This design was run with a modified .lib file in place of the original IHP SG13G2 PDK's. Gate delays, capacitances and power were changed (see the excerpt below), so these are not the results of the original IHP SG13G2. The PDK's .lef, .gds and wire RC files are unchanged.

===== src/rtl/aes_cmd_pkg.sv =====
// Shared types for the AES command sequencer: opcodes, response status codes,
// sequencer FSM states and the opcode-to-start-vector mapping.
package aes_cmd_pkg;

    typedef enum logic [1:0] {
        OP_KEYG = 2'b00,
        OP_ENCR = 2'b01,
        OP_DECR = 2'b10,
        OP_RSVD = 2'b11
    } op_e;

    typedef enum logic [1:0] {
        ST_OK      = 2'b00,
        ST_NOKEY   = 2'b01,
        ST_TIMEOUT = 2'b10,
        ST_BADOP   = 2'b11
    } status_e;

    typedef enum logic [1:0] {
        S_IDLE  = 2'b00,
        S_ISSUE = 2'b01,
        S_WAIT  = 2'b10,
        S_RESP  = 2'b11
    } state_e;

    localparam int START_W = 3;
    localparam int RESULT_W = 128;

    // Bit 0 keygen, bit 1 encrypt, bit 2 decrypt; the reserved opcode maps to no start.
    function automatic logic [START_W-1:0] op_to_onehot(input op_e op);
        logic [START_W-1:0] vec;
        vec = '0;
        case (op)
            OP_KEYG: vec = 3'b001;
            OP_ENCR: vec = 3'b010;
            OP_DECR: vec = 3'b100;
            default: vec = 3'b000;
        endcase
        return vec;
    endfunction

endpackage


===== src/rtl/aes_cmd_timer.sv =====
// Clearable up-counter with a terminal-count flag raised when the count
// reaches TIMEOUT_CYCLES-1; used to bound the wait for the AES core.
module aes_cmd_timer #(
    parameter int TIMEOUT_CYCLES = 64,
    parameter int CNT_W          = 7
) (
    input  logic i_clk,
    input  logic i_rst,
    input  logic i_clr,
    input  logic i_en,
    output logic o_tc
);

    logic [CNT_W-1:0] cnt_q;

    always_ff @(posedge i_clk) begin
        if (i_rst || i_clr) begin
            cnt_q <= '0;
        end else if (i_en) begin
            cnt_q <= cnt_q + CNT_W'(1);
        end
    end

    assign o_tc = (cnt_q == CNT_W'(TIMEOUT_CYCLES - 1));

endmodule


===== src/rtl/aes_cmd_sequencer.sv =====
// Host-side command initiator for the AES core: accepts keygen/encrypt/decrypt
// requests, pulses the core start, waits for done with a timeout and returns
// a buffered result/status. Optional counters under AES_CMD_STATS_EN.
module aes_cmd_sequencer
    import aes_cmd_pkg::*;
#(
    parameter int TIMEOUT_CYCLES = 64,
    parameter int CNT_W          = 7
) (
    input  logic                i_clk,
    input  logic                i_rst,
    input  logic                i_req_valid,
    input  logic [1:0]          i_req_op,
    output logic                o_req_ready,
    output logic [START_W-1:0]  o_aes_start,
    input  logic                i_aes_busy,
    input  logic                i_aes_done,
    input  logic [RESULT_W-1:0] i_aes_result,
    output logic                o_rsp_valid,
    input  logic                i_rsp_ready,
    output logic [RESULT_W-1:0] o_rsp_data,
    output logic [1:0]          o_rsp_status,
    output logic                o_key_valid,
    output logic [15:0]         o_ok_cnt,
    output logic [15:0]         o_err_cnt
);

    state_e                state_q, state_d;
    op_e                   op_q, op_d;
    op_e                   req_op;
    logic [START_W-1:0]    start_q, start_d;
    logic                  rsp_valid_q, rsp_valid_d;
    logic [RESULT_W-1:0]   rsp_data_q, rsp_data_d;
    status_e               status_q, status_d;
    logic                  key_valid_q, key_valid_d;
    logic                  timer_clr, timer_en, timer_tc;

    assign req_op      = op_e'(i_req_op);
    assign o_req_ready = (state_q == S_IDLE) && !i_aes_busy;

    aes_cmd_timer #(
        .TIMEOUT_CYCLES(TIMEOUT_CYCLES),
        .CNT_W         (CNT_W)
    ) u_timer (
        .i_clk(i_clk),
        .i_rst(i_rst),
        .i_clr(timer_clr),
        .i_en (timer_en),
        .o_tc (timer_tc)
    );

    always_comb begin
        state_d     = state_q;
        op_d        = op_q;
        start_d     = '0;
        rsp_data_d  = rsp_data_q;
        status_d    = status_q;
        key_valid_d = key_valid_q;
        timer_clr   = 1'b0;
        timer_en    = 1'b0;

        case (state_q)
            S_IDLE: begin
                if (i_req_valid && o_req_ready) begin
                    op_d = req_op;
                    if (req_op == OP_RSVD) begin
                        state_d    = S_RESP;
                        status_d   = ST_BADOP;
                        rsp_data_d = '0;
                    end else if (req_op != OP_KEYG && !key_valid_q) begin
                        state_d    = S_RESP;
                        status_d   = ST_NOKEY;
                        rsp_data_d = '0;
                    end else begin
                        // Registered start appears in ISSUE, the cycle after accept.
                        state_d = S_ISSUE;
                        start_d = op_to_onehot(req_op);
                    end
                end
            end
            S_ISSUE: begin
                timer_clr = 1'b1;
                state_d   = S_WAIT;
            end
            S_WAIT: begin
                // Done takes priority over a timeout on the same cycle.
                if (i_aes_done) begin
                    state_d  = S_RESP;
                    status_d = ST_OK;
                    if (op_q == OP_KEYG) begin
                        rsp_data_d  = '0;
                        key_valid_d = 1'b1;
                    end else begin
                        rsp_data_d = i_aes_result;
                    end
                end else if (timer_tc) begin
                    state_d    = S_RESP;
                    status_d   = ST_TIMEOUT;
                    rsp_data_d = '0;
                    if (op_q == OP_KEYG) begin
                        key_valid_d = 1'b0;
                    end
                end else begin
                    timer_en = 1'b1;
                end
            end
            S_RESP: begin
                if (i_rsp_ready) begin
                    state_d = S_IDLE;
                end
            end
            default: state_d = S_IDLE;
        endcase

        rsp_valid_d = (state_d == S_RESP);
    end

    always_ff @(posedge i_clk) begin
        if (i_rst) begin
            state_q     <= S_IDLE;
            op_q        <= OP_KEYG;
            start_q     <= '0;
            rsp_valid_q <= 1'b0;
            rsp_data_q  <= '0;
            status_q    <= ST_OK;
            key_valid_q <= 1'b0;
        end else begin
            state_q     <= state_d;
            op_q        <= op_d;
            start_q     <= start_d;
            rsp_valid_q <= rsp_valid_d;
            rsp_data_q  <= rsp_data_d;
            status_q    <= status_d;
            key_valid_q <= key_valid_d;
        end
    end

    assign o_aes_start  = start_q;
    assign o_rsp_valid  = rsp_valid_q;
    assign o_rsp_data   = rsp_data_q;
    assign o_rsp_status = status_q;
    assign o_key_valid  = key_valid_q;

`ifdef AES_CMD_STATS_EN
    logic [15:0] ok_cnt_q, err_cnt_q;
    logic        rsp_fire;

    assign rsp_fire = (state_q == S_RESP) && i_rsp_ready;

    // Saturating per-status tallies, bumped once per response handshake.
    always_ff @(posedge i_clk) begin
        if (i_rst) begin
            ok_cnt_q  <= '0;
            err_cnt_q <= '0;
        end else if (rsp_fire) begin
            if (status_q == ST_OK) begin
                if (ok_cnt_q != 16'hFFFF) ok_cnt_q <= ok_cnt_q + 16'd1;
            end else begin
                if (err_cnt_q != 16'hFFFF) err_cnt_q <= err_cnt_q + 16'd1;
            end
        end
    end

    assign o_ok_cnt  = ok_cnt_q;
    assign o_err_cnt = err_cnt_q;
`else
    assign o_ok_cnt  = '0;
    assign o_err_cnt = '0;
`endif

endmodule

===== config.mk =====
export PLATFORM = ihp-sg13g2
export DESIGN_NAME = aes_cmd_sequencer
export DESIGN_NICKNAME = d
export VERILOG_FILES = /design/src/rtl/aes_cmd_pkg.sv /design/src/rtl/aes_cmd_timer.sv /design/src/rtl/aes_cmd_sequencer.sv
export SDC_FILE = /design/constraint.sdc
export NUM_CORES = 1
export LEC_CHECK = 0
export ABC_CLOCK_PERIOD_IN_PS = 2230
export BUFFER_PORTS_ARGS = -buffer_cell sg13g2_buf_2
export CAP_MARGIN = 0
export CORE_UTILIZATION = 40
export CTS_BUF_LIST = sg13g2_buf_8
export CTS_CLUSTER_SIZE = 7
export DETAILED_ROUTE_END_ITERATION = 16
export LIB_FILES = /design/modified/sg13g2_stdcell_typ_1p20V_25C.lib
export PLACE_DENSITY = 0.69
export REMOVE_ABC_BUFFERS = 1
export SYNTH_ARGS = -nofsm -noshare
export SYNTH_HDL_FRONTEND = slang
export SYNTH_SLANG_ARGS = --single-unit

===== constraint.sdc =====
create_clock -name i_clk -period 2.23 [get_ports i_clk]
set_input_delay 0.1115 -clock i_clk [delete_from_list [all_inputs] [get_ports i_clk]]
set_output_delay 0.1115 -clock i_clk [all_outputs]
set_load 0.005 [all_outputs]

===== ihp-sg13g2_excerpts/config.mk =====
# Some lines of ihp-sg13g2/config.mk
# The design's config.mk overrides what is set with ?=.
export DONT_USE_CELLS += \
sg13g2_lgcp_1 \
sg13g2_sighold \
sg13g2_slgcp_1 \
sg13g2_dfrbp_2
export IO_PLACER_V ?= Metal2
export IO_PLACER_H ?= Metal3
export MIN_ROUTING_LAYER    ?= Metal2
export MAX_ROUTING_LAYER    ?= Metal5

===== ihp-sg13g2_excerpts/tech.lef =====
# Some lines of ihp-sg13g2/lef/sg13g2_tech.lef
LAYER Metal2
  TYPE ROUTING ;
  DIRECTION VERTICAL ;
  PITCH 0.48 ;
  WIDTH 0.20 ;
END Metal2
LAYER Metal3
  TYPE ROUTING ;
  DIRECTION HORIZONTAL ;
  PITCH 0.42 ;
  WIDTH 0.20 ;
END Metal3
LAYER Metal4
  TYPE ROUTING ;
  DIRECTION VERTICAL ;
  PITCH 0.48 ;
  WIDTH 0.20 ;
END Metal4
LAYER Metal5
  TYPE ROUTING ;
  DIRECTION HORIZONTAL ;
  PITCH 0.42 ;
  WIDTH 0.20 ;
END Metal5
# Some lines of ihp-sg13g2/lef/sg13g2_stdcell.lef
SITE CoreSite
  CLASS CORE ;
  SIZE 0.48 BY 3.78 ;
END CoreSite

===== ihp-sg13g2_excerpts/setRC.tcl =====
# Some lines of ihp-sg13g2/setRC.tcl
# Resistance in kohm and capacitance in pF, per um of wire. Final timing uses extracted values instead.
set_layer_rc -layer Metal2 -resistance 2.53519E-03 -capacitance 1.69121E-04
set_layer_rc -layer Metal3 -resistance 1.54329E-03 -capacitance 1.82832E-04
set_layer_rc -layer Metal4 -resistance 6.31424E-04 -capacitance 1.66454E-04
set_layer_rc -layer Metal5 -resistance 6.84051E-04 -capacitance 8.57431E-05
set_wire_rc -signal -resistance 2.07259E-03 -capacitance 1.73072E-04
set_wire_rc -clock -resistance 2.48603E-03 -capacitance 1.44812E-04

===== ihp-sg13g2_excerpts/modified/cells.lib =====
/* modified .lib: these are not the original PDK's values */
/* An excerpt, not the whole library; the values are the modified ones that the flow read. It holds,
   for a selection of cell families, the type with the most total area after synthesis of the first
   run. It also covers part of the worst setup path after layout of the first run. Some of that
   path's arcs have their delay table, with only the index points near the path's slews and loads.
   Where several tables fit an arc's edges, the slowest sets its delay; tables that set no delay on
   this path are left out. The other tables are samples, cut to their first index points. Everything
   else is left out. */
/* /design/modified/sg13g2_stdcell_typ_1p20V_25C.lib (modified) */
library (sg13g2_stdcell_typ_1p20V_25C) {
  delay_model : table_lookup;
  capacitive_load_unit (1,pf);
  leakage_power_unit : "1pW";
  time_unit : "1ns";
  voltage_unit : "1V";
  input_threshold_pct_fall : 50;
  input_threshold_pct_rise : 50;
  nom_voltage : 1.2;
  output_threshold_pct_fall : 50;
  output_threshold_pct_rise : 50;
  slew_lower_threshold_pct_fall : 20;
  slew_lower_threshold_pct_rise : 20;
  slew_upper_threshold_pct_fall : 80;
  slew_upper_threshold_pct_rise : 80;
  power_lut_template (POWER_7x7ds1) {
    variable_1 : input_transition_time;
    variable_2 : total_output_net_capacitance;
  }
  lu_table_template (TIMING_DELAY_7x7ds1) {
    variable_1 : input_net_transition;
    variable_2 : total_output_net_capacitance;
  }
  power_lut_template (passive_POWER_7x1ds1) {
    variable_1 : input_transition_time;
  }
  cell (sg13g2_a21o_1) {
    area : 12.7008;
    cell_leakage_power : 283.35;
    pin (X) {
      direction : "output";
      function : "((A1*A2)+B1)";
      timing () {
        related_pin : "A2";
        timing_sense : positive_unate;
        timing_type : combinational;
        when : "!B1";
        cell_rise (TIMING_DELAY_7x7ds1) {
          index_1 ("0.0186, 0.0966, 0.174, 0.3294");
          index_2 ("0.001, 0.0234, 0.039");
          values ( \
            "0.0779156, 0.142856, 0.183248", \
            "0.108478, 0.173808, 0.214198", \
            "0.130797, 0.197135, 0.237592", \
            "0.164468, 0.232618, 0.27307" \
          );
        }
      }
      internal_power () {
        related_pin : "B1";
        rise_power (POWER_7x7ds1) {
          index_1 ("0.0186, 0.0966");
          index_2 ("0.001, 0.0234, 0.039");
          values ( \
            "0.00540426, 0.00576409, 0.00576533", \
            "0.0050964, 0.00540178, 0.00551773" \
          );
        }
      }
    }
    pin (A1) {
      direction : "input";
      capacitance : 0.00328827;
    }
    pin (A2) {
      direction : "input";
      capacitance : 0.00339688;
    }
    pin (B1) {
      direction : "input";
      capacitance : 0.00318427;
    }
  }
  cell (sg13g2_and2_1) {
    area : 9.072;
    cell_leakage_power : 155.499;
    pin (X) {
      direction : "output";
      function : "(A*B)";
      timing () {
        related_pin : "A";
        timing_sense : positive_unate;
        timing_type : combinational;
        cell_rise (TIMING_DELAY_7x7ds1) {
          index_1 ("0.0186, 0.0966, 0.174");
          index_2 ("0.001, 0.0234");
          values ( \
            "0.0662975, 0.135082", \
            "0.0984872, 0.168245", \
            "0.119611, 0.190195" \
          );
        }
      }
      internal_power () {
        related_pin : "B";
        rise_power (POWER_7x7ds1) {
          index_1 ("0.0186, 0.0966, 0.174");
          index_2 ("0.001, 0.0234");
          values ( \
            "0.00842306, 0.00885688", \
            "0.00815731, 0.00854567", \
            "0.0081089, 0.00843263" \
          );
        }
      }
    }
    pin (A) {
      direction : "input";
      capacitance : 0.00322905;
    }
    pin (B) {
      direction : "input";
      capacitance : 0.00322087;
    }
  }
  cell (sg13g2_buf_1) {
    area : 7.2576;
    pin (X) {
      direction : "output";
      function : "A";
      timing () {
        related_pin : "A";
        timing_sense : positive_unate;
        timing_type : combinational;
        cell_rise (TIMING_DELAY_7x7ds1) {
          index_1 ("0.0186, 0.0966, 0.174, 0.3294");
          index_2 ("0.001, 0.0234, 0.039, 0.0648");
          values ( \
            "0.0516889, 0.119928, 0.165247, 0.240052", \
            "0.0862933, 0.155197, 0.20059, 0.275278", \
            "0.10794, 0.17761, 0.222917, 0.29773", \
            "0.138224, 0.210812, 0.256033, 0.330509" \
          );
        }
      }
    }
    pin (A) {
      direction : "input";
      capacitance : 0.00316875;
    }
  }
  cell (sg13g2_buf_8) {
    area : 23.5872;
    cell_leakage_power : 1163.72;
    pin (X) {
      direction : "output";
      function : "A";
    }
    pin (A) {
      direction : "input";
      capacitance : 0.0119921;
    }
  }
  cell (sg13g2_dfrbpq_1) {
    area : 48.9888;
    cell_leakage_power : 627.935;
    pin (Q) {
      direction : "output";
      function : "IQ";
      timing () {
        related_pin : "CLK";
        timing_sense : non_unate;
        timing_type : rising_edge;
        cell_rise (TIMING_DELAY_7x7ds1) {
          index_1 ("0.0186, 0.0966");
          index_2 ("0.0234, 0.039");
          values ( \
            "0.332334, 0.397308", \
            "0.389553, 0.454701" \
          );
        }
      }
    }
    pin (CLK) {
      direction : "input";
      capacitance : 0.00340671;
      internal_power () {
        rise_power (passive_POWER_7x1ds1) {
          index_1 ("0.0186, 0.0966, 0.174");
          values ( \
            "0.0107154, 0.0103407, 0.0103663" \
          );
        }
      }
    }
    pin (D) {
      direction : "input";
      capacitance : 0.00174613;
    }
    pin (RESET_B) {
      direction : "input";
      capacitance : 0.00625659;
    }
    ff (IQ,IQN) {
      clear : "RESET_B'";
      clocked_on : "CLK";
      next_state : "D";
    }
  }
  cell (sg13g2_inv_1) {
    area : 5.4432;
    cell_leakage_power : 106.475;
    pin (Y) {
      direction : "output";
      function : "!(A)";
      timing () {
        related_pin : "A";
        timing_sense : negative_unate;
        timing_type : combinational;
        cell_rise (TIMING_DELAY_7x7ds1) {
          index_1 ("0.0186, 0.0966");
          index_2 ("0.001, 0.0234, 0.039");
          values ( \
            "0.01748, 0.0721624, 0.108916", \
            "0.0338584, 0.108272, 0.146491" \
          );
        }
      }
    }
    pin (A) {
      direction : "input";
      capacitance : 0.00381371;
    }
  }
  cell (sg13g2_mux2_1) {
    area : 18.144;
    cell_leakage_power : 275.9;
    pin (X) {
      direction : "output";
      function : "(!S*A0)+(S*A1)";
      timing () {
        related_pin : "A0";
        timing_sense : positive_unate;
        timing_type : combinational;
        cell_rise (TIMING_DELAY_7x7ds1) {
          index_1 ("0.0186, 0.0966, 0.174");
          index_2 ("0.001, 0.0234");
          values ( \
            "0.118199, 0.223855", \
            "0.171331, 0.277485", \
            "0.207488, 0.314977" \
          );
        }
      }
    }
    pin (A0) {
      direction : "input";
      capacitance : 0.00316983;
    }
    pin (A1) {
      direction : "input";
      capacitance : 0.00328846;
    }
    pin (S) {
      direction : "input";
      capacitance : 0.00575735;
    }
  }
  cell (sg13g2_nand2_1) {
    area : 7.2576;
    cell_leakage_power : 185.24;
    pin (Y) {
      direction : "output";
      function : "!(A*B)";
    }
    pin (A) {
      direction : "input";
      capacitance : 0.00427118;
    }
    pin (B) {
      direction : "input";
      capacitance : 0.00440762;
    }
  }
  cell (sg13g2_nand2b_1) {
    area : 9.072;
    pin (Y) {
      direction : "output";
      function : "!(!A_N*B)";
      timing () {
        related_pin : "B";
        timing_sense : negative_unate;
        timing_type : combinational;
        cell_fall (TIMING_DELAY_7x7ds1) {
          index_1 ("0.174, 0.3294");
          index_2 ("0.001, 0.0234, 0.039");
          values ( \
            "0.113139, 0.298247, 0.400417", \
            "0.141011, 0.374655, 0.489347" \
          );
        }
      }
    }
    pin (A_N) {
      direction : "input";
      capacitance : 0.00331843;
    }
    pin (B) {
      direction : "input";
      capacitance : 0.00447755;
    }
  }
  cell (sg13g2_nor2_1) {
    area : 7.2576;
    cell_leakage_power : 113.605;
    pin (Y) {
      direction : "output";
      function : "!(A+B)";
      timing () {
        related_pin : "A";
        timing_sense : negative_unate;
        timing_type : combinational;
        cell_rise (TIMING_DELAY_7x7ds1) {
          index_1 ("0.0186, 0.0966, 0.174");
          index_2 ("0.001, 0.0234");
          values ( \
            "0.0453037, 0.18675", \
            "0.0708594, 0.220363", \
            "0.0847454, 0.249692" \
          );
        }
      }
    }
    pin (A) {
      direction : "input";
      capacitance : 0.0040137;
    }
    pin (B) {
      direction : "input";
      capacitance : 0.00385316;
    }
  }
  cell (sg13g2_o21ai_1) {
    area : 9.072;
    cell_leakage_power : 210.222;
    pin (Y) {
      direction : "output";
      function : "!((A1+A2)*B1)";
      timing () {
        related_pin : "A1";
        timing_sense : negative_unate;
        timing_type : combinational;
        cell_rise (TIMING_DELAY_7x7ds1) {
          index_1 ("0.0186, 0.0966, 0.174");
          index_2 ("0.001, 0.0234, 0.039");
          values ( \
            "0.0735256, 0.24599, 0.364082", \
            "0.104883, 0.281635, 0.400039", \
            "0.125272, 0.312142, 0.430979" \
          );
        }
      }
    }
    pin (A1) {
      direction : "input";
      capacitance : 0.00364127;
    }
    pin (A2) {
      direction : "input";
      capacitance : 0.00360785;
    }
    pin (B1) {
      direction : "input";
      capacitance : 0.0034664;
    }
  }
  cell (sg13g2_or2_2) {
    area : 10.8864;
    cell_leakage_power : 290.846;
    pin (X) {
      direction : "output";
      function : "(A+B)";
      timing () {
        related_pin : "A";
        timing_sense : positive_unate;
        timing_type : combinational;
        cell_rise (TIMING_DELAY_7x7ds1) {
          index_1 ("0.0186, 0.0966");
          index_2 ("0.001, 0.0468, 0.078");
          values ( \
            "0.0758982, 0.157533, 0.207299", \
            "0.123259, 0.20577, 0.255516" \
          );
        }
      }
    }
    pin (A) {
      direction : "input";
      capacitance : 0.00346309;
    }
    pin (B) {
      direction : "input";
      capacitance : 0.00321992;
    }
  }
  cell (sg13g2_tiehi) {
    area : 7.2576;
    cell_leakage_power : 78.3892;
    pin (L_HI) {
      direction : "output";
      function : "1";
    }
  }
  cell (sg13g2_xnor2_1) {
    area : 14.5152;
    cell_leakage_power : 377.848;
    pin (Y) {
      direction : "output";
      function : "!(A^B)";
      timing () {
        related_pin : "A";
        timing_sense : non_unate;
        timing_type : combinational;
        cell_rise (TIMING_DELAY_7x7ds1) {
          index_1 ("0.0186, 0.0966");
          index_2 ("0.001, 0.0234, 0.039");
          values ( \
            "0.0772425, 0.264709, 0.392413", \
            "0.116352, 0.310388, 0.438608" \
          );
        }
      }
    }
    pin (A) {
      direction : "input";
      capacitance : 0.00792672;
    }
    pin (B) {
      direction : "input";
      capacitance : 0.00717452;
    }
  }
}

# results with the modified .lib
## After elaboration in Yosys (flattened, before gate mapping)

Cells that the tools add are included.

| word-level totals | value |
|---|---|
| register bits after elaboration | 146 |
| bits of input ports | 136 |
| word-level logic and storage cells | 67 |

| cells by class | value |
|---|---|
| $add $sub $neg | 1 |
| equality and inequality tests | 11 |
| multiplexer cells | 29 |
| bitwise operators | 2 |
| reduce and logical (&&, ||, !) cells | 16 |

Operators by type and width:

| operator | number |
|---|---|
| $mux W128 | 6 |
| $pmux W128 S2 | 1 |
| $mux W2 | 11 |
| $eq A2 B2 Y1 const B | 5 |
| $pmux W3 S3 | 1 |
| $mux W1 | 8 |
| $pmux W2 S4 | 1 |
| $add A7 B1 Y7 const B | 1 |
| $eq A7 B6 Y1 const B | 1 |
| $logic_not A2 Y1 | 3 |
| $reduce_bool A2 Y1 | 3 |
| $reduce_or A5 Y1 | 1 |
| $eq A2 B1 Y1 const B | 2 |
| $pmux W2 S2 | 1 |
| $reduce_and A4 Y1 | 1 |
| $logic_and A1 B1 Y1 | 3 |
| $ne A3 B1 Y1 const B | 1 |
| $ne A3 B3 Y1 const B | 1 |
| $reduce_and A3 Y1 | 1 |
| $logic_not A1 Y1 | 2 |
| $ne A2 B1 Y1 const B | 1 |
| $not A1 Y1 | 2 |
| $reduce_and A2 Y1 | 1 |
| $logic_or A1 B1 Y1 | 1 |

## Longest topological paths before layout

Gate-level depths: netlist of the first run.

| logic depth | value |
|---|---|
| word-level depth | 7 |
| depth in mapped cells | 9 |
| depth with buffers taken out | 4 |

## Modules after synthesis

Synthesis of the first run repeated with hierarchy kept, for this count alone.

| second synthesis, totals | value |
|---|---|
| cells, all modules | 545 |
| area total of the unflattened synthesis | 11574.1 um^2 |

By module, submodules not included:

| module | times used | cells each | area each (um^2) |
|---|---|---|---|
| aes_cmd_sequencer | 1 | 509 | 10949.9 |
| aes_cmd_timer | 1 | 36 | 624.2 |

## Worst setup path before layout of the first run

Ideal clock, no wire load.

| path | value |
|---|---|
| kind | register to register |
| start | reg u_timer.cnt_q[1] |
| end | reg rsp_data_q[0] (netlist: o_rsp_data[0]) |
| setup time | 0.178 ns |
| data arrival time | 1.426 ns |
| data required time | 2.052 ns |
| setup slack | 0.626 ns |
| stages on the path, launching flop included | 8 |
| path buffers | 3 |
| period minus slack after synthesis | 1.604 ns |
| path through | dfrbpq_1 > nand4_1 > o21ai_1 > a221oi_1 > buf_4 > buf_16 > buf_8 > a21o_1 |

| between the ends | value |
|---|---|
| word-level cells in the longest chain between the ends | 3 |

Ends and longest elaborated chain:

| what | line | text |
|---|---|---|
| start, declared | aes_cmd_timer.sv:14 | `logic [CNT_W-1:0] cnt_q;` |
| start signal, assigned | aes_cmd_timer.sv:20 | `cnt_q <= cnt_q + CNT_W'(1);` |
| $eq A7 B6 Y1 | aes_cmd_timer.sv:24 | `assign o_tc = (cnt_q == CNT_W'(TIMEOUT_CYCLES - 1));` |
| $ne A3 B3 Y1 (no source line) | n/a |  |
| $reduce_and A4 Y1 (no source line) | n/a |  |
| end signal, assigned | aes_cmd_sequencer.sv:132 | `rsp_data_q <= rsp_data_d;` |
| end, declared | aes_cmd_sequencer.sv:33 | `logic [RESULT_W-1:0] rsp_data_q, rsp_data_d;` |

Every way passes these cells.
A chain may end at the register's enable or synchronous reset.

## Worst setup path after layout of the first run

| path | value |
|---|---|
| start | reg key_valid_q (netlist: o_key_valid) |
| end | reg rsp_data_q[42] (netlist: o_rsp_data[42]) |

| between the ends | value |
|---|---|
| word-level cells in the longest chain between the ends | 4 |

Ends and longest elaborated chain:

| what | line | text |
|---|---|---|
| start, declared | aes_cmd_sequencer.sv:35 | `logic key_valid_q, key_valid_d;` |
| start signal, assigned | aes_cmd_sequencer.sv:134 | `key_valid_q <= key_valid_d;` |
| $logic_not A1 Y1 | aes_cmd_sequencer.sv:70 | `end else if (req_op != OP_KEYG && !key_valid_q) begin` |
| $logic_and A1 B1 Y1 | aes_cmd_sequencer.sv:70 |  |
| $ne A3 B1 Y1 (no source line) | n/a |  |
| $reduce_and A4 Y1 (no source line) | n/a |  |

Every way passes these cells.

## Cells and area after synthesis of the first run, for the excerpt's cell types

Cells by type:

| cell | number | area (um^2) |
|---|---|---|
| dfrbpq_1 | 146 | 7152.4 |
| a21o_1 | 131 | 1663.8 |
| and2_1 | 133 | 1206.6 |
| buf_8 | 13 | 306.6 |
| buf_1 | 34 | 246.8 |
| mux2_1 | 5 | 90.7 |
| nand2_1 | 11 | 79.8 |
| nor2_1 | 10 | 72.6 |
| o21ai_1 | 5 | 45.4 |
| inv_1 | 7 | 38.1 |
| nand2b_1 | 3 | 27.2 |
| xnor2_1 | 1 | 14.5 |
| or2_2 | 1 | 10.9 |
| tiehi | 1 | 7.3 |
| other types (16) | 54 | 606.0 |
| all cells | 555 | 11568.6 |

## Slew, load and delay along the final worst setup path of the first run

With extracted wires. A load is pins plus wire; the timer also models wire resistance, so a delay can differ from the table's value at that load.

| start of the path | value |
|---|---|
| kind | register to register |
| clock arrival at the launching flip-flop | 0.3485 ns |

Arcs:

| cell | arc | transitions | input wire delay (ns) | input transition (ns) | load (pF) | arc delay (ns) | arrival at the output (ns) |
|---|---|---|---|---|---|---|---|
| dfrbpq_1 | CLK to Q | rise to rise | 0.0000 | 0.0280 | 0.0328 | 0.3778 | 0.7263 |
| nand2b_1 | B to Y | rise to fall | 0.0006 | 0.2073 | 0.0087 | 0.1862 | 0.9132 |
| a21o_1 | A2 to X | fall to fall | 0.0000 | 0.1265 | 0.0222 | 0.1861 | 1.0993 |
| a221oi_1 | B2 to Y | fall to rise | 0.0003 | 0.0791 | 0.0218 | 0.2909 | 1.3906 |
| buf_8 | A to X | rise to rise | 0.0002 | 0.3006 | 0.0489 | 0.1735 | 1.5642 |
| buf_1 | A to X | rise to rise | 0.0030 | 0.0498 | 0.0459 | 0.1988 | 1.7661 |
| buf_1 | A to X | rise to rise | 0.0004 | 0.1993 | 0.0370 | 0.2223 | 1.9888 |
| a21o_1 | A2 to X | rise to rise | 0.0004 | 0.1631 | 0.0098 | 0.1535 | 2.1428 |

| end of the path | value |
|---|---|
| data arrival time | 2.1430 ns |
| data required time | 2.4055 ns |
| setup slack | 0.2625 ns |

# results with the modified .lib
==> metrics.cfg, run 1 <==
[clocking]
holdBufCountCts=128
worstSkewPairLatency_ns=0.36
post-cts-setup-buffers=0
cts_buffers=49
clk_pin_slew_ns=0.03
root_buffer=buf_8
cts.sinks=146
cts_resized=0
cts_tree=done
htree_levels=5
clockBufferDepth=3

[grt]
grt_overflow=0
track_usage_pct=9.66
grt_max_degree=17
grt_pass1_vias=6120
grt_pass1_wl_um=45500
antenna_found_initial=0

[routing]
avgViaCountPerCell=4.91
wl_per_cell_um=26.7
ant_nets=0
drt-total-wl_um=31500
dr.pass1.iters=4
drc=0
vias=5800
drt_iter0_markers=217

[place]
finalWeightedCongestion=0.582
hpwl_um=21700
place_inst=987
port_buffers=271

[synthesis]
netlist_area_um2=11600
ys_seq_elements=146
synth_ff_type=dfrbpq_1
synth-seq-area-share_pct=61.8
yosys.area.top_type_share_pct=61.8
ys_types=30
syn_inst=555
synth_area_leaders=dfrbpq_1 62%, a21o_1 14%, and2_1 10%, buf_8 2.7%, buf_1 2.1%
ys_warn_count=1
yosys.area.top_type=dfrbpq_1
synth_area_per_cell_um2=20.8

[cells_and_area]
finalNonFillerCells=1181
antenna_cells=0
mostFrequentLayoutCells=279 x buf_2, 146 x dfrbpq_1, 146 x tiehi
syn_to_final_growth_pct=58.5
fin_nets=1305
mostFrequentLayoutCell=buf_2
drive_gt1_share_pct=28.3

[pwr]
powerDensity_nw_per_um2=326
leakage_uw=1.10
power.total_uw=5970
max-vdd-ir-drop_uv=5160

[floorplanning]
rows=44
die_area_um2=42100
well_tap_count=0
core_um2=28200
ioPinCount=304
die_x_um=205
start_util_pct=41.1
die_height_um=205

[sta]
finalCriticalPeriod_ns=1.97
finalCritPeriodShare_pct=88.2
rsz0062_at_grt=false
maxSlewViolCount=0
worstMarginPinSlew_ns=0.301
fmax_mhz=508
drv_fanout=1
slew_headroom_pct=88.0
hold_viol_final=0
setup_viol=0
clock_skew_ns=0.0121

[worst_hold_path]
hold_class=in2reg

[critical_path]
path_cells=nand2b_1, a21o_1, a221oi_1, buf_8, buf_1, buf_1, a21o_1
cp_data_arrival_time_ns=2.14
crit_path_top_delay_cell=dfrbpq_1
crit_path_end_kind=flop
worstSetupPathType=reg2reg
crit_fanout=8
cpPeakStageDelay_ns=0.38
worst_setup_path_start_kind=flop
worst-path-buf-inv=3
critical_path.top_delay_family=compound AO/OA/AOI/OAI gates
critical_path_required_ns=2.41

[job]
maxCapViolCount=0

[run_status]
status=finished with violations
violations=fanout limit

kinds of logic after synthesis:
family                    Yosys count  share of synthesized area (%)
and+or+nand+nor                   182                           14.3
AOI/OAI and AO/OA                 145                           15.6
muxes                               5                          0.784
buffers and inverters              73                           7.10
other                               2                          0.125
DFF                               146                           61.8
xor gates and xnor gates            2                          0.251
routing by layer:
layer | part of all wire, % | wire length (um) | vias to the layer above | global-route usage [%]
Metal2 | 54 | 17100 | 2681 | 24.3
Metal4 | 2.5 | 793 | 0 | 0.275
Metal1 | - | - | 3010 | -
Metal3 | 43 | 13600 | 109 | 15.1
Metal5 | 0 | 0 | - | 0
cells in the mapped netlist (all sizes together), types with 5 or more instances:
cell / number
inv: 7
nor3: 5
and2: 133
nor2: 10
nor4: 5
mux2: 5
a21o: 131
a21oi: 6
buf: 66
dfrbpq: 146
nand2: 11
o21ai: 5
area by class of cell:
cell class / instances / area [um^2]
tie cells: 178 / 1290
flip-flops and latches: 146 / 7150
multi-input cells: 334 / 3580
inverters: 7 / 38.1
clock buffers: 49 / 1160
fillers: 1327 / 9840
repair buffers: 453 / 5050
clock inverters: 14 / 76.2
flip-flops by register name, summed over array words and instances (netlist names):
name and cells:
o_rsp_status 2, op_q 2, state_q 2, u_timer.cnt_q 7, o_aes_start 3, o_rsp_data 128
o_key_valid 1, o_rsp_valid 1
worst paths after layout:
check | startpoint | to | slack (ns) | cells past startpoint
max | o_key_valid$_SDFFE_PP0P_ | o_rsp_data[42]$_SDFFE_PP0P_ | 0.26 | 7
min | i_aes_busy | state_q[0]$_SDFF_PP0_ | 0.16 | 4
max reg2reg | o_key_valid$_SDFFE_PP0P_ | o_rsp_data[42]$_SDFFE_PP0P_ | 0.26 | 7
min reg2reg | u_timer.cnt_q[6]$_SDFFE_PP0P_ | u_timer.cnt_q[6]$_SDFFE_PP0P_ | 0.41 | 1
worst register-to-register path, stage delays in order, from the launching register on:
cell and delay, ns:
dfrbpq_1 0.38, nand2b_1 0.19, a21o_1 0.19, a221oi_1 0.29, buf_8 0.17, buf_1 0.20, buf_1 0.22, a21o_1 0.15
where the power goes:
group,switching [uW],internal [uW]
logic,214,166
clock network,1040,1050
registers,18.0,3480
total,1270,4700
stage by stage:
stage	TNS (ns)	hold WS (ns)	worst slack, ns	area (um^2)	util (%)
2_1_floorplan	-424.17	0.181	-3.31	12100	-
3_5_place_dp	0	0.304	0.256	15000	53.1
6_report	0	0.162	0.263	18300	65.1
3_3_place_gp	0	0.305	0.257	15000	53.1
5_1_grt	0	0.168	0.0983	18300	65.1
4_1_cts	0	0.000227	0.249	18300	64.9
Note: power is estimated with default switching activity, not from simulation.
==> inputs of run 2 (changes only) <==
--- a/config.mk
+++ b/config.mk
@@ -12,9 +12,11 @@
 export CTS_BUF_LIST = sg13g2_buf_8
 export CTS_CLUSTER_SIZE = 7
 export DETAILED_ROUTE_END_ITERATION = 16
+export GPL_TIMING_DRIVEN = 0
 export LIB_FILES = /design/modified/sg13g2_stdcell_typ_1p20V_25C.lib
 export PLACE_DENSITY = 0.69
 export REMOVE_ABC_BUFFERS = 1
+export SLEW_MARGIN = 20
 export SYNTH_ARGS = -nofsm -noshare
 export SYNTH_HDL_FRONTEND = slang
 export SYNTH_SLANG_ARGS = --single-unit
# results with the modified .lib
==> run 2 against run 1 <==
  * The run still ends with fanout limit unresolved
  * Final area down 0.30%
  * Flip-flop and latch count did not move
  * Worst setup slack got worse by 0.078 ns
  * Via count decreased by 0.79%
  * Critical path depth grew 2
  * Utilization decreased by 0.19 points
  * Non-clock buffer count up 2
  * Worst hold slack worse by 0.030 ns
  * Die area did not move
  * Clock skew down 0.0068 ns
  * First-iteration DRC count shrank 12%
==> metrics.cfg, run 2 (same netlist as run 1, synthesis figures left out) <==
[sta]
finalCritPeriodShare_pct=91.7  ; +3.5 points
slew_headroom_pct=88.3  ; +0.32 points
finalCriticalPeriod_ns=2.05  ; +0.0782 ns
rsz0062_at_grt=false
fmax_mhz=489  ; -3.8%
worstMarginPinSlew_ns=0.293  ; -0.00790 ns
setup_viol=0  ; unchanged
maxSlewViolCount=0  ; unchanged
clock_skew_ns=0.00529  ; -0.00684 ns
fin_hold_ws_ns=0.131  ; -0.0304 ns
drv_fanout=1  ; unchanged
hold_viol_final=0  ; unchanged
layout_setup_ws_ns=0.184  ; -0.0782 ns

[place]
place_inst=985  ; -0.20%
port_buffers=271  ; unchanged
hpwl_um=22300  ; +2.7%
finalWeightedCongestion=0.577  ; -0.86%
dpl_cell_area_um2=14900  ; -0.63%
pre_cts_slack_ns=-0.135  ; -0.391 ns

[critical_path]
crit_path_end_kind=flop
critical_path_required_ns=2.40  ; about the same
worst_setup_path_start_kind=flop
cp_data_arrival_time_ns=2.22  ; +0.08 ns
worstSetupPathType=reg2reg
crit_fanout=8  ; unchanged

[pwr]
power.total_uw=5930  ; -0.75%
powerDensity_nw_per_um2=324  ; -0.46%
max-vdd-ir-drop_uv=3140  ; -39%
leakage_uw=1.10  ; +0.40%

[floorplanning]
well_tap_count=0  ; unchanged
core_um2=28200  ; unchanged
die_area_um2=42100  ; unchanged
ioPinCount=304  ; unchanged
die_height_um=205  ; unchanged
rows=44  ; unchanged
start_util_pct=41.1  ; unchanged
die_x_um=205  ; unchanged

[cells_and_area]
antenna_cells=0  ; unchanged
finalNonFillerCells=1183  ; +0.17%
largest_reg_flops=128  ; unchanged
mostFrequentLayoutCell=buf_2
mostFrequentLayoutCells=282 x buf_2, 146 x dfrbpq_1, 146 x tiehi
syn_to_final_growth_pct=58.1
design_area_um2=18300  ; -0.30%
fillers=1319  ; -0.60%
drive_gt1_share_pct=28.1  ; -0.13 points
fin_nets=1307  ; +0.15%

[routing]
dr_wl_metal3_um=13400  ; -1.6%
dr.pass1.iters=4  ; unchanged
ant_nets=0  ; unchanged
drt-total-wl_um=31100  ; -1.3%
wl_metal2_um=16900  ; -1.1%
drt_iter0_markers=191  ; -12%
vias=5754  ; -0.79%
wl_per_cell_um=26.3  ; -1.5%
avgViaCountPerCell=4.86  ; -0.96%
dr_wl_metal4_um=774  ; -2.4%
drc=0  ; unchanged

[grt]
grt_max_degree=17  ; unchanged
track_usage_pct=9.63  ; -0.030 points
grt_pass1_vias=6204  ; +1.4%
grt_pass1_wl_um=45600  ; +0.11%
grt_overflow=0  ; unchanged
antenna_found_initial=0  ; unchanged

[job]
maxCapViolCount=0  ; unchanged

[clocking]
cts_tree=done
clockBufferDepth=3  ; unchanged
cts.sinks=146  ; unchanged
clk_pin_slew_ns=0.03  ; about the same
cts_buffers=49  ; unchanged
worstSkewPairLatency_ns=0.35  ; about the same
root_buffer=buf_8
htree_levels=5  ; unchanged

[run_status]
status=finished with violations
violations=fanout limit

[worst_hold_path]
hold_class=in2reg

## run 2: cell types whose count changed in the layout (fill, tap and decap cells not counted), sizes merged
| cell | before | now |
|---|---|---|
| dlygate4sd3 | 131 | 130 |
| buf | 371 | 374 |
## run 2: per-stage QoR
stage,utilization (%),TNS [ns]
finish,64.9,0
global route,64.9,0
CTS,64.7,0
detailed placement,52.8,-2.40
global placement,51.5,-813.22
floorplan,-,-424.17
## run 2: power breakdown
part	total (uW)	switching, uW	internal (uW)
sequential	3500	17.1	3480
combinational	378	214	163
clock	2050	1000	1050
## run 2: metal layers
layer,vias up,share of wire [%],global-route usage (%)
Metal1,3026,-,-
Metal2,2610,54,24.5
Metal3,118,43,14.9
Metal4,0,2.5,0.190
Metal5,-,0,0
## run 2: area by class of cell
type | instances | area (um^2) | share of cell area, %
Clock inverter | 14 | 76.2 | 0.417
Sequential cell | 146 | 7150 | 39.1
Tie cell | 178 | 1290 | 7.06
Inverter | 7 | 38.1 | 0.208
Timing Repair Buffer | 455 | 4990 | 27.3
Clock buffer | 49 | 1160 | 6.32
Multi-Input combinational cell | 334 | 3580 | 19.6
## run 2: critical path, stage by stage (launching register included)
cell and delay, ns:
dfrbpq_1 0.28, buf_1 0.17, nand3b_1 0.25, nor3_1 0.19, buf_2 0.18, buf_2 0.15
buf_1 0.19, buf_1 0.23, and2_1 0.14, a21o_1 0.08
## run 2: what timing repair did
action,in CTS,in global routing
pin swaps,1,2
cloned,0,0
setup buffers,3,2
endpoints found under the setup margin,54,81
hold buffers,129,1
resized for setup,2,9
endpoints found under the hold margin,130,1
## run 2: final timing paths
path,from,cells past startpoint,end,slack (ns)
setup / recovery,state_q[0]$_SDFF_PP0_,9,o_rsp_data[115]$_SDFFE_PP0P_,0.18
hold / removal,i_rst,3,state_q[1]$_SDFF_PP0_,0.13
setup reg to reg,state_q[0]$_SDFF_PP0_,9,o_rsp_data[115]$_SDFFE_PP0P_,0.18
hold reg to reg,u_timer.cnt_q[6]$_SDFFE_PP0P_,1,u_timer.cnt_q[6]$_SDFFE_PP0P_,0.39
==> inputs of run 3 (changes only) <==
--- a/config.mk
+++ b/config.mk
@@ -5,7 +5,6 @@
 export SDC_FILE = /design/constraint.sdc
 export NUM_CORES = 1
 export LEC_CHECK = 0
-export ABC_CLOCK_PERIOD_IN_PS = 2230
 export BUFFER_PORTS_ARGS = -buffer_cell sg13g2_buf_2
 export CAP_MARGIN = 0
 export CORE_UTILIZATION = 40
==> constraint.sdc (replaced) <==
create_clock -name i_clk -period 2.2 [get_ports i_clk]
set_input_delay 0.11 -clock i_clk [delete_from_list [all_inputs] [get_ports i_clk]]
set_output_delay 0.11 -clock i_clk [all_outputs]
set_load 0.1 [all_outputs]
# results with the modified .lib
==> run 3 against run 2 <==
  * The run still ends with fanout limit unresolved
  * Maximum frequency hardly changed
  * Non-clock buffer count stayed put
  * Sequential share of layout area hardly changed
  * Final area hardly changed
  * Final cell count stayed put
  * Clock skew hardly changed
  * Utilization hardly changed
  * Largest power group unchanged
==> metrics.cfg, run 3 (same netlist as run 1, synthesis figures left out) <==
[critical_path]
worstSetupPathType=reg2reg
crit_path_end_kind=flop
crit_fanout=8  ; unchanged
worst_setup_path_start_kind=flop
r2r_slack_ns=0.15  ; -0.03 ns
critical_path_required_ns=2.37  ; -0.03 ns
startpoint=state_q[0]$_SDFF_PP0_
r2r-end=o_rsp_data[115]$_SDFFE_PP0P_
reg2reg_from=state_q[0]$_SDFF_PP0_
cp_data_arrival_time_ns=2.22  ; about the same
crit_path_end=o_rsp_data[115]$_SDFFE_PP0P_
rr_worst_depth=9  ; unchanged

[sta]
rsz0062_at_grt=false
worstMarginPinSlew_ns=0.293  ; +0.000147 ns
setup_viol=0  ; unchanged
fin_hold_ws_ns=0.130  ; -0.00152 ns
slew_headroom_pct=88.3  ; about the same
maxSlewViolCount=0  ; unchanged
drv_fanout=1  ; unchanged
clock_skew_ns=0.00569  ; +0.000395 ns
finalCriticalPeriod_ns=2.05  ; -0.000355 ns
fmax_mhz=489  ; about the same
hold_viol_final=0  ; unchanged
finalCritPeriodShare_pct=93.0  ; +1.2 points

[grt]
grt_pass1_vias=6228  ; +0.39%
antenna_found_initial=0  ; unchanged
grt_max_degree=17  ; unchanged
grt_overflow=0  ; unchanged
track_usage_pct=9.68  ; +0.051 points
grt_pass1_wl_um=45800  ; +0.54%

[pwr]
leakage_uw=1.10  ; -0.11%
powerDensity_nw_per_um2=340  ; +4.7%
p_int_uw=4760  ; +1.4%
switching_power_uw=1450  ; +18%
combPwrFrac_pct=9.4  ; +3.0 points
p_clk_share_pct=33.4  ; -1.2 points
p_seq_share_pct=57.1  ; -2.0 points
p_sw_share_pct=23.3  ; +2.6 points
max-vdd-ir-drop_uv=3210  ; +2.3%
power.total_uw=6210  ; +4.8%

[floorplanning]
die_height_um=205  ; unchanged
well_tap_count=0  ; unchanged
core_um2=28200  ; unchanged
rows=44  ; unchanged
die_x_um=205  ; unchanged
die_area_um2=42100  ; unchanged
ioPinCount=304  ; unchanged
start_util_pct=41.1  ; unchanged

[clocking]
root_buffer=buf_8
htree_levels=5  ; unchanged
worstSkewPairLatency_ns=0.35  ; about the same
cts_buffers=49  ; unchanged
cts.sinks=146  ; unchanged
clockBufferDepth=3  ; unchanged
clk_pin_slew_ns=0.03  ; about the same
cts_tree=done

[routing]
dr.pass1.iters=4  ; unchanged
drc=0  ; unchanged
wl_metal2_um=17000  ; +0.71%
dr.max_layer_used=Metal4
drt-total-wl_um=31200  ; +0.47%
ant_nets=0  ; unchanged
dr_wl_metal4_um=777  ; +0.39%
wl_per_cell_um=26.4  ; +0.47%
drt_iter0_markers=173  ; -9.4%
avgViaCountPerCell=4.87  ; +0.12%
vias=5761  ; +0.12%
dr_wl_metal3_um=13500  ; +0.18%

[job]
maxCapViolCount=0  ; unchanged

[run_status]
status=finished with violations
violations=fanout limit

[place]
hpwl_um=22300  ; unchanged
port_buffers=271  ; unchanged
finalWeightedCongestion=0.577  ; unchanged

[cells_and_area]
fin_nets=1307  ; unchanged
multi_input_comb_area_um2=3580  ; unchanged
seq_area_um2=7150  ; unchanged
mostFrequentLayoutCell=buf_2
syn_to_final_growth_pct=58.1  ; about the same
fillers=1322  ; +0.23%
drive_gt1_share_pct=28.4  ; +0.25 points
mostFrequentLayoutCells=285 x buf_2, 146 x dfrbpq_1, 146 x tiehi
antenna_cells=0  ; unchanged
largest_reg_flops=128  ; unchanged

[worst_hold_path]
hold_class=in2reg

==> run 3: changes by cell type in the layout (fill, tap and decap cells not counted) <==
cell   change
buf_2      +3
buf_1      -3
==> run 3: area by class of cell <==
type	count	area share, %
clock buffer	49	6.32
timing repair buffer	455	27.3
multi-input combinational	334	19.6
sequential	146	39.1
tie	178	7.06
inverter	7	0.208
clock inverter	14	0.417
==> run 3: worst min path at each step <==
| stage | from | end | slack [ns] | depth (start not counted) |
|---|---|---|---|---|
| 6_report | i_rst | state_q[1]$_SDFF_PP0_ | 0.13 | 3 |
| 5_1_grt | i_rst | state_q[1]$_SDFF_PP0_ | 0.12 | 3 |
| 4_1_cts | i_rst | state_q[1]$_SDFF_PP0_ | 0.11 | 3 |
| 3_5_place_dp | i_req_op[1] | o_aes_start[1]$_SDFF_PP0_ | 0.35 | 2 |
| 3_3_place_gp | i_req_op[1] | o_aes_start[1]$_SDFF_PP0_ | 0.35 | 2 |
| 2_1_floorplan | i_rst | o_key_valid$_SDFFE_PP0P_ | 0.18 | 1 |
==> run 3: through the flow <==
step                      cell area [um^2]  setup WS (ns)  TNS, ns  util (%)  instances
after floorplan                      12100          -3.41  -436.86         -        665
after global placement               14500          -6.43  -817.06      51.5        936
after detailed placement             14900         -0.165    -3.75      52.8        985
after CTS                            18300        0.00288        0      64.8       1181
after global routing                 18300        0.00596        0      64.9       1183
final                                18300          0.155        0      64.9       1183
==> run 3: layer usage <==
metal   global-route usage, %  vias up
Metal5                      0        -
Metal4                  0.349        0
Metal3                   14.9      125
Metal2                   24.5     2613
Metal1                      -     3023
==> run 3: power groups by stage <==
stage	registers [uW]	clock network, uW	logic [uW]
3_5_place_dp	3580	0	458
2_1_floorplan	3670	0	234
5_1_grt	3550	2240	621
6_report	3550	2080	584
3_3_place_gp	3580	0	440
4_1_cts	3550	2130	566
==> run 3: worst max-delay path, stage by stage (launching register included) <==
cell,delay [ns]
dfrbpq_1,0.28
buf_1,0.17
nand3b_1,0.25
nor3_1,0.19
buf_2,0.18
buf_2,0.15
buf_1,0.19
buf_1,0.23
and2_1,0.14
a21o_1,0.08
==> run 3: timing repair <==
action	CTS	global route
resized for setup	2	12
setup endpoints to repair	58	86
setup buffers	3	2
hold endpoints to repair	131	0
hold buffers	130	0
pin swaps	1	2
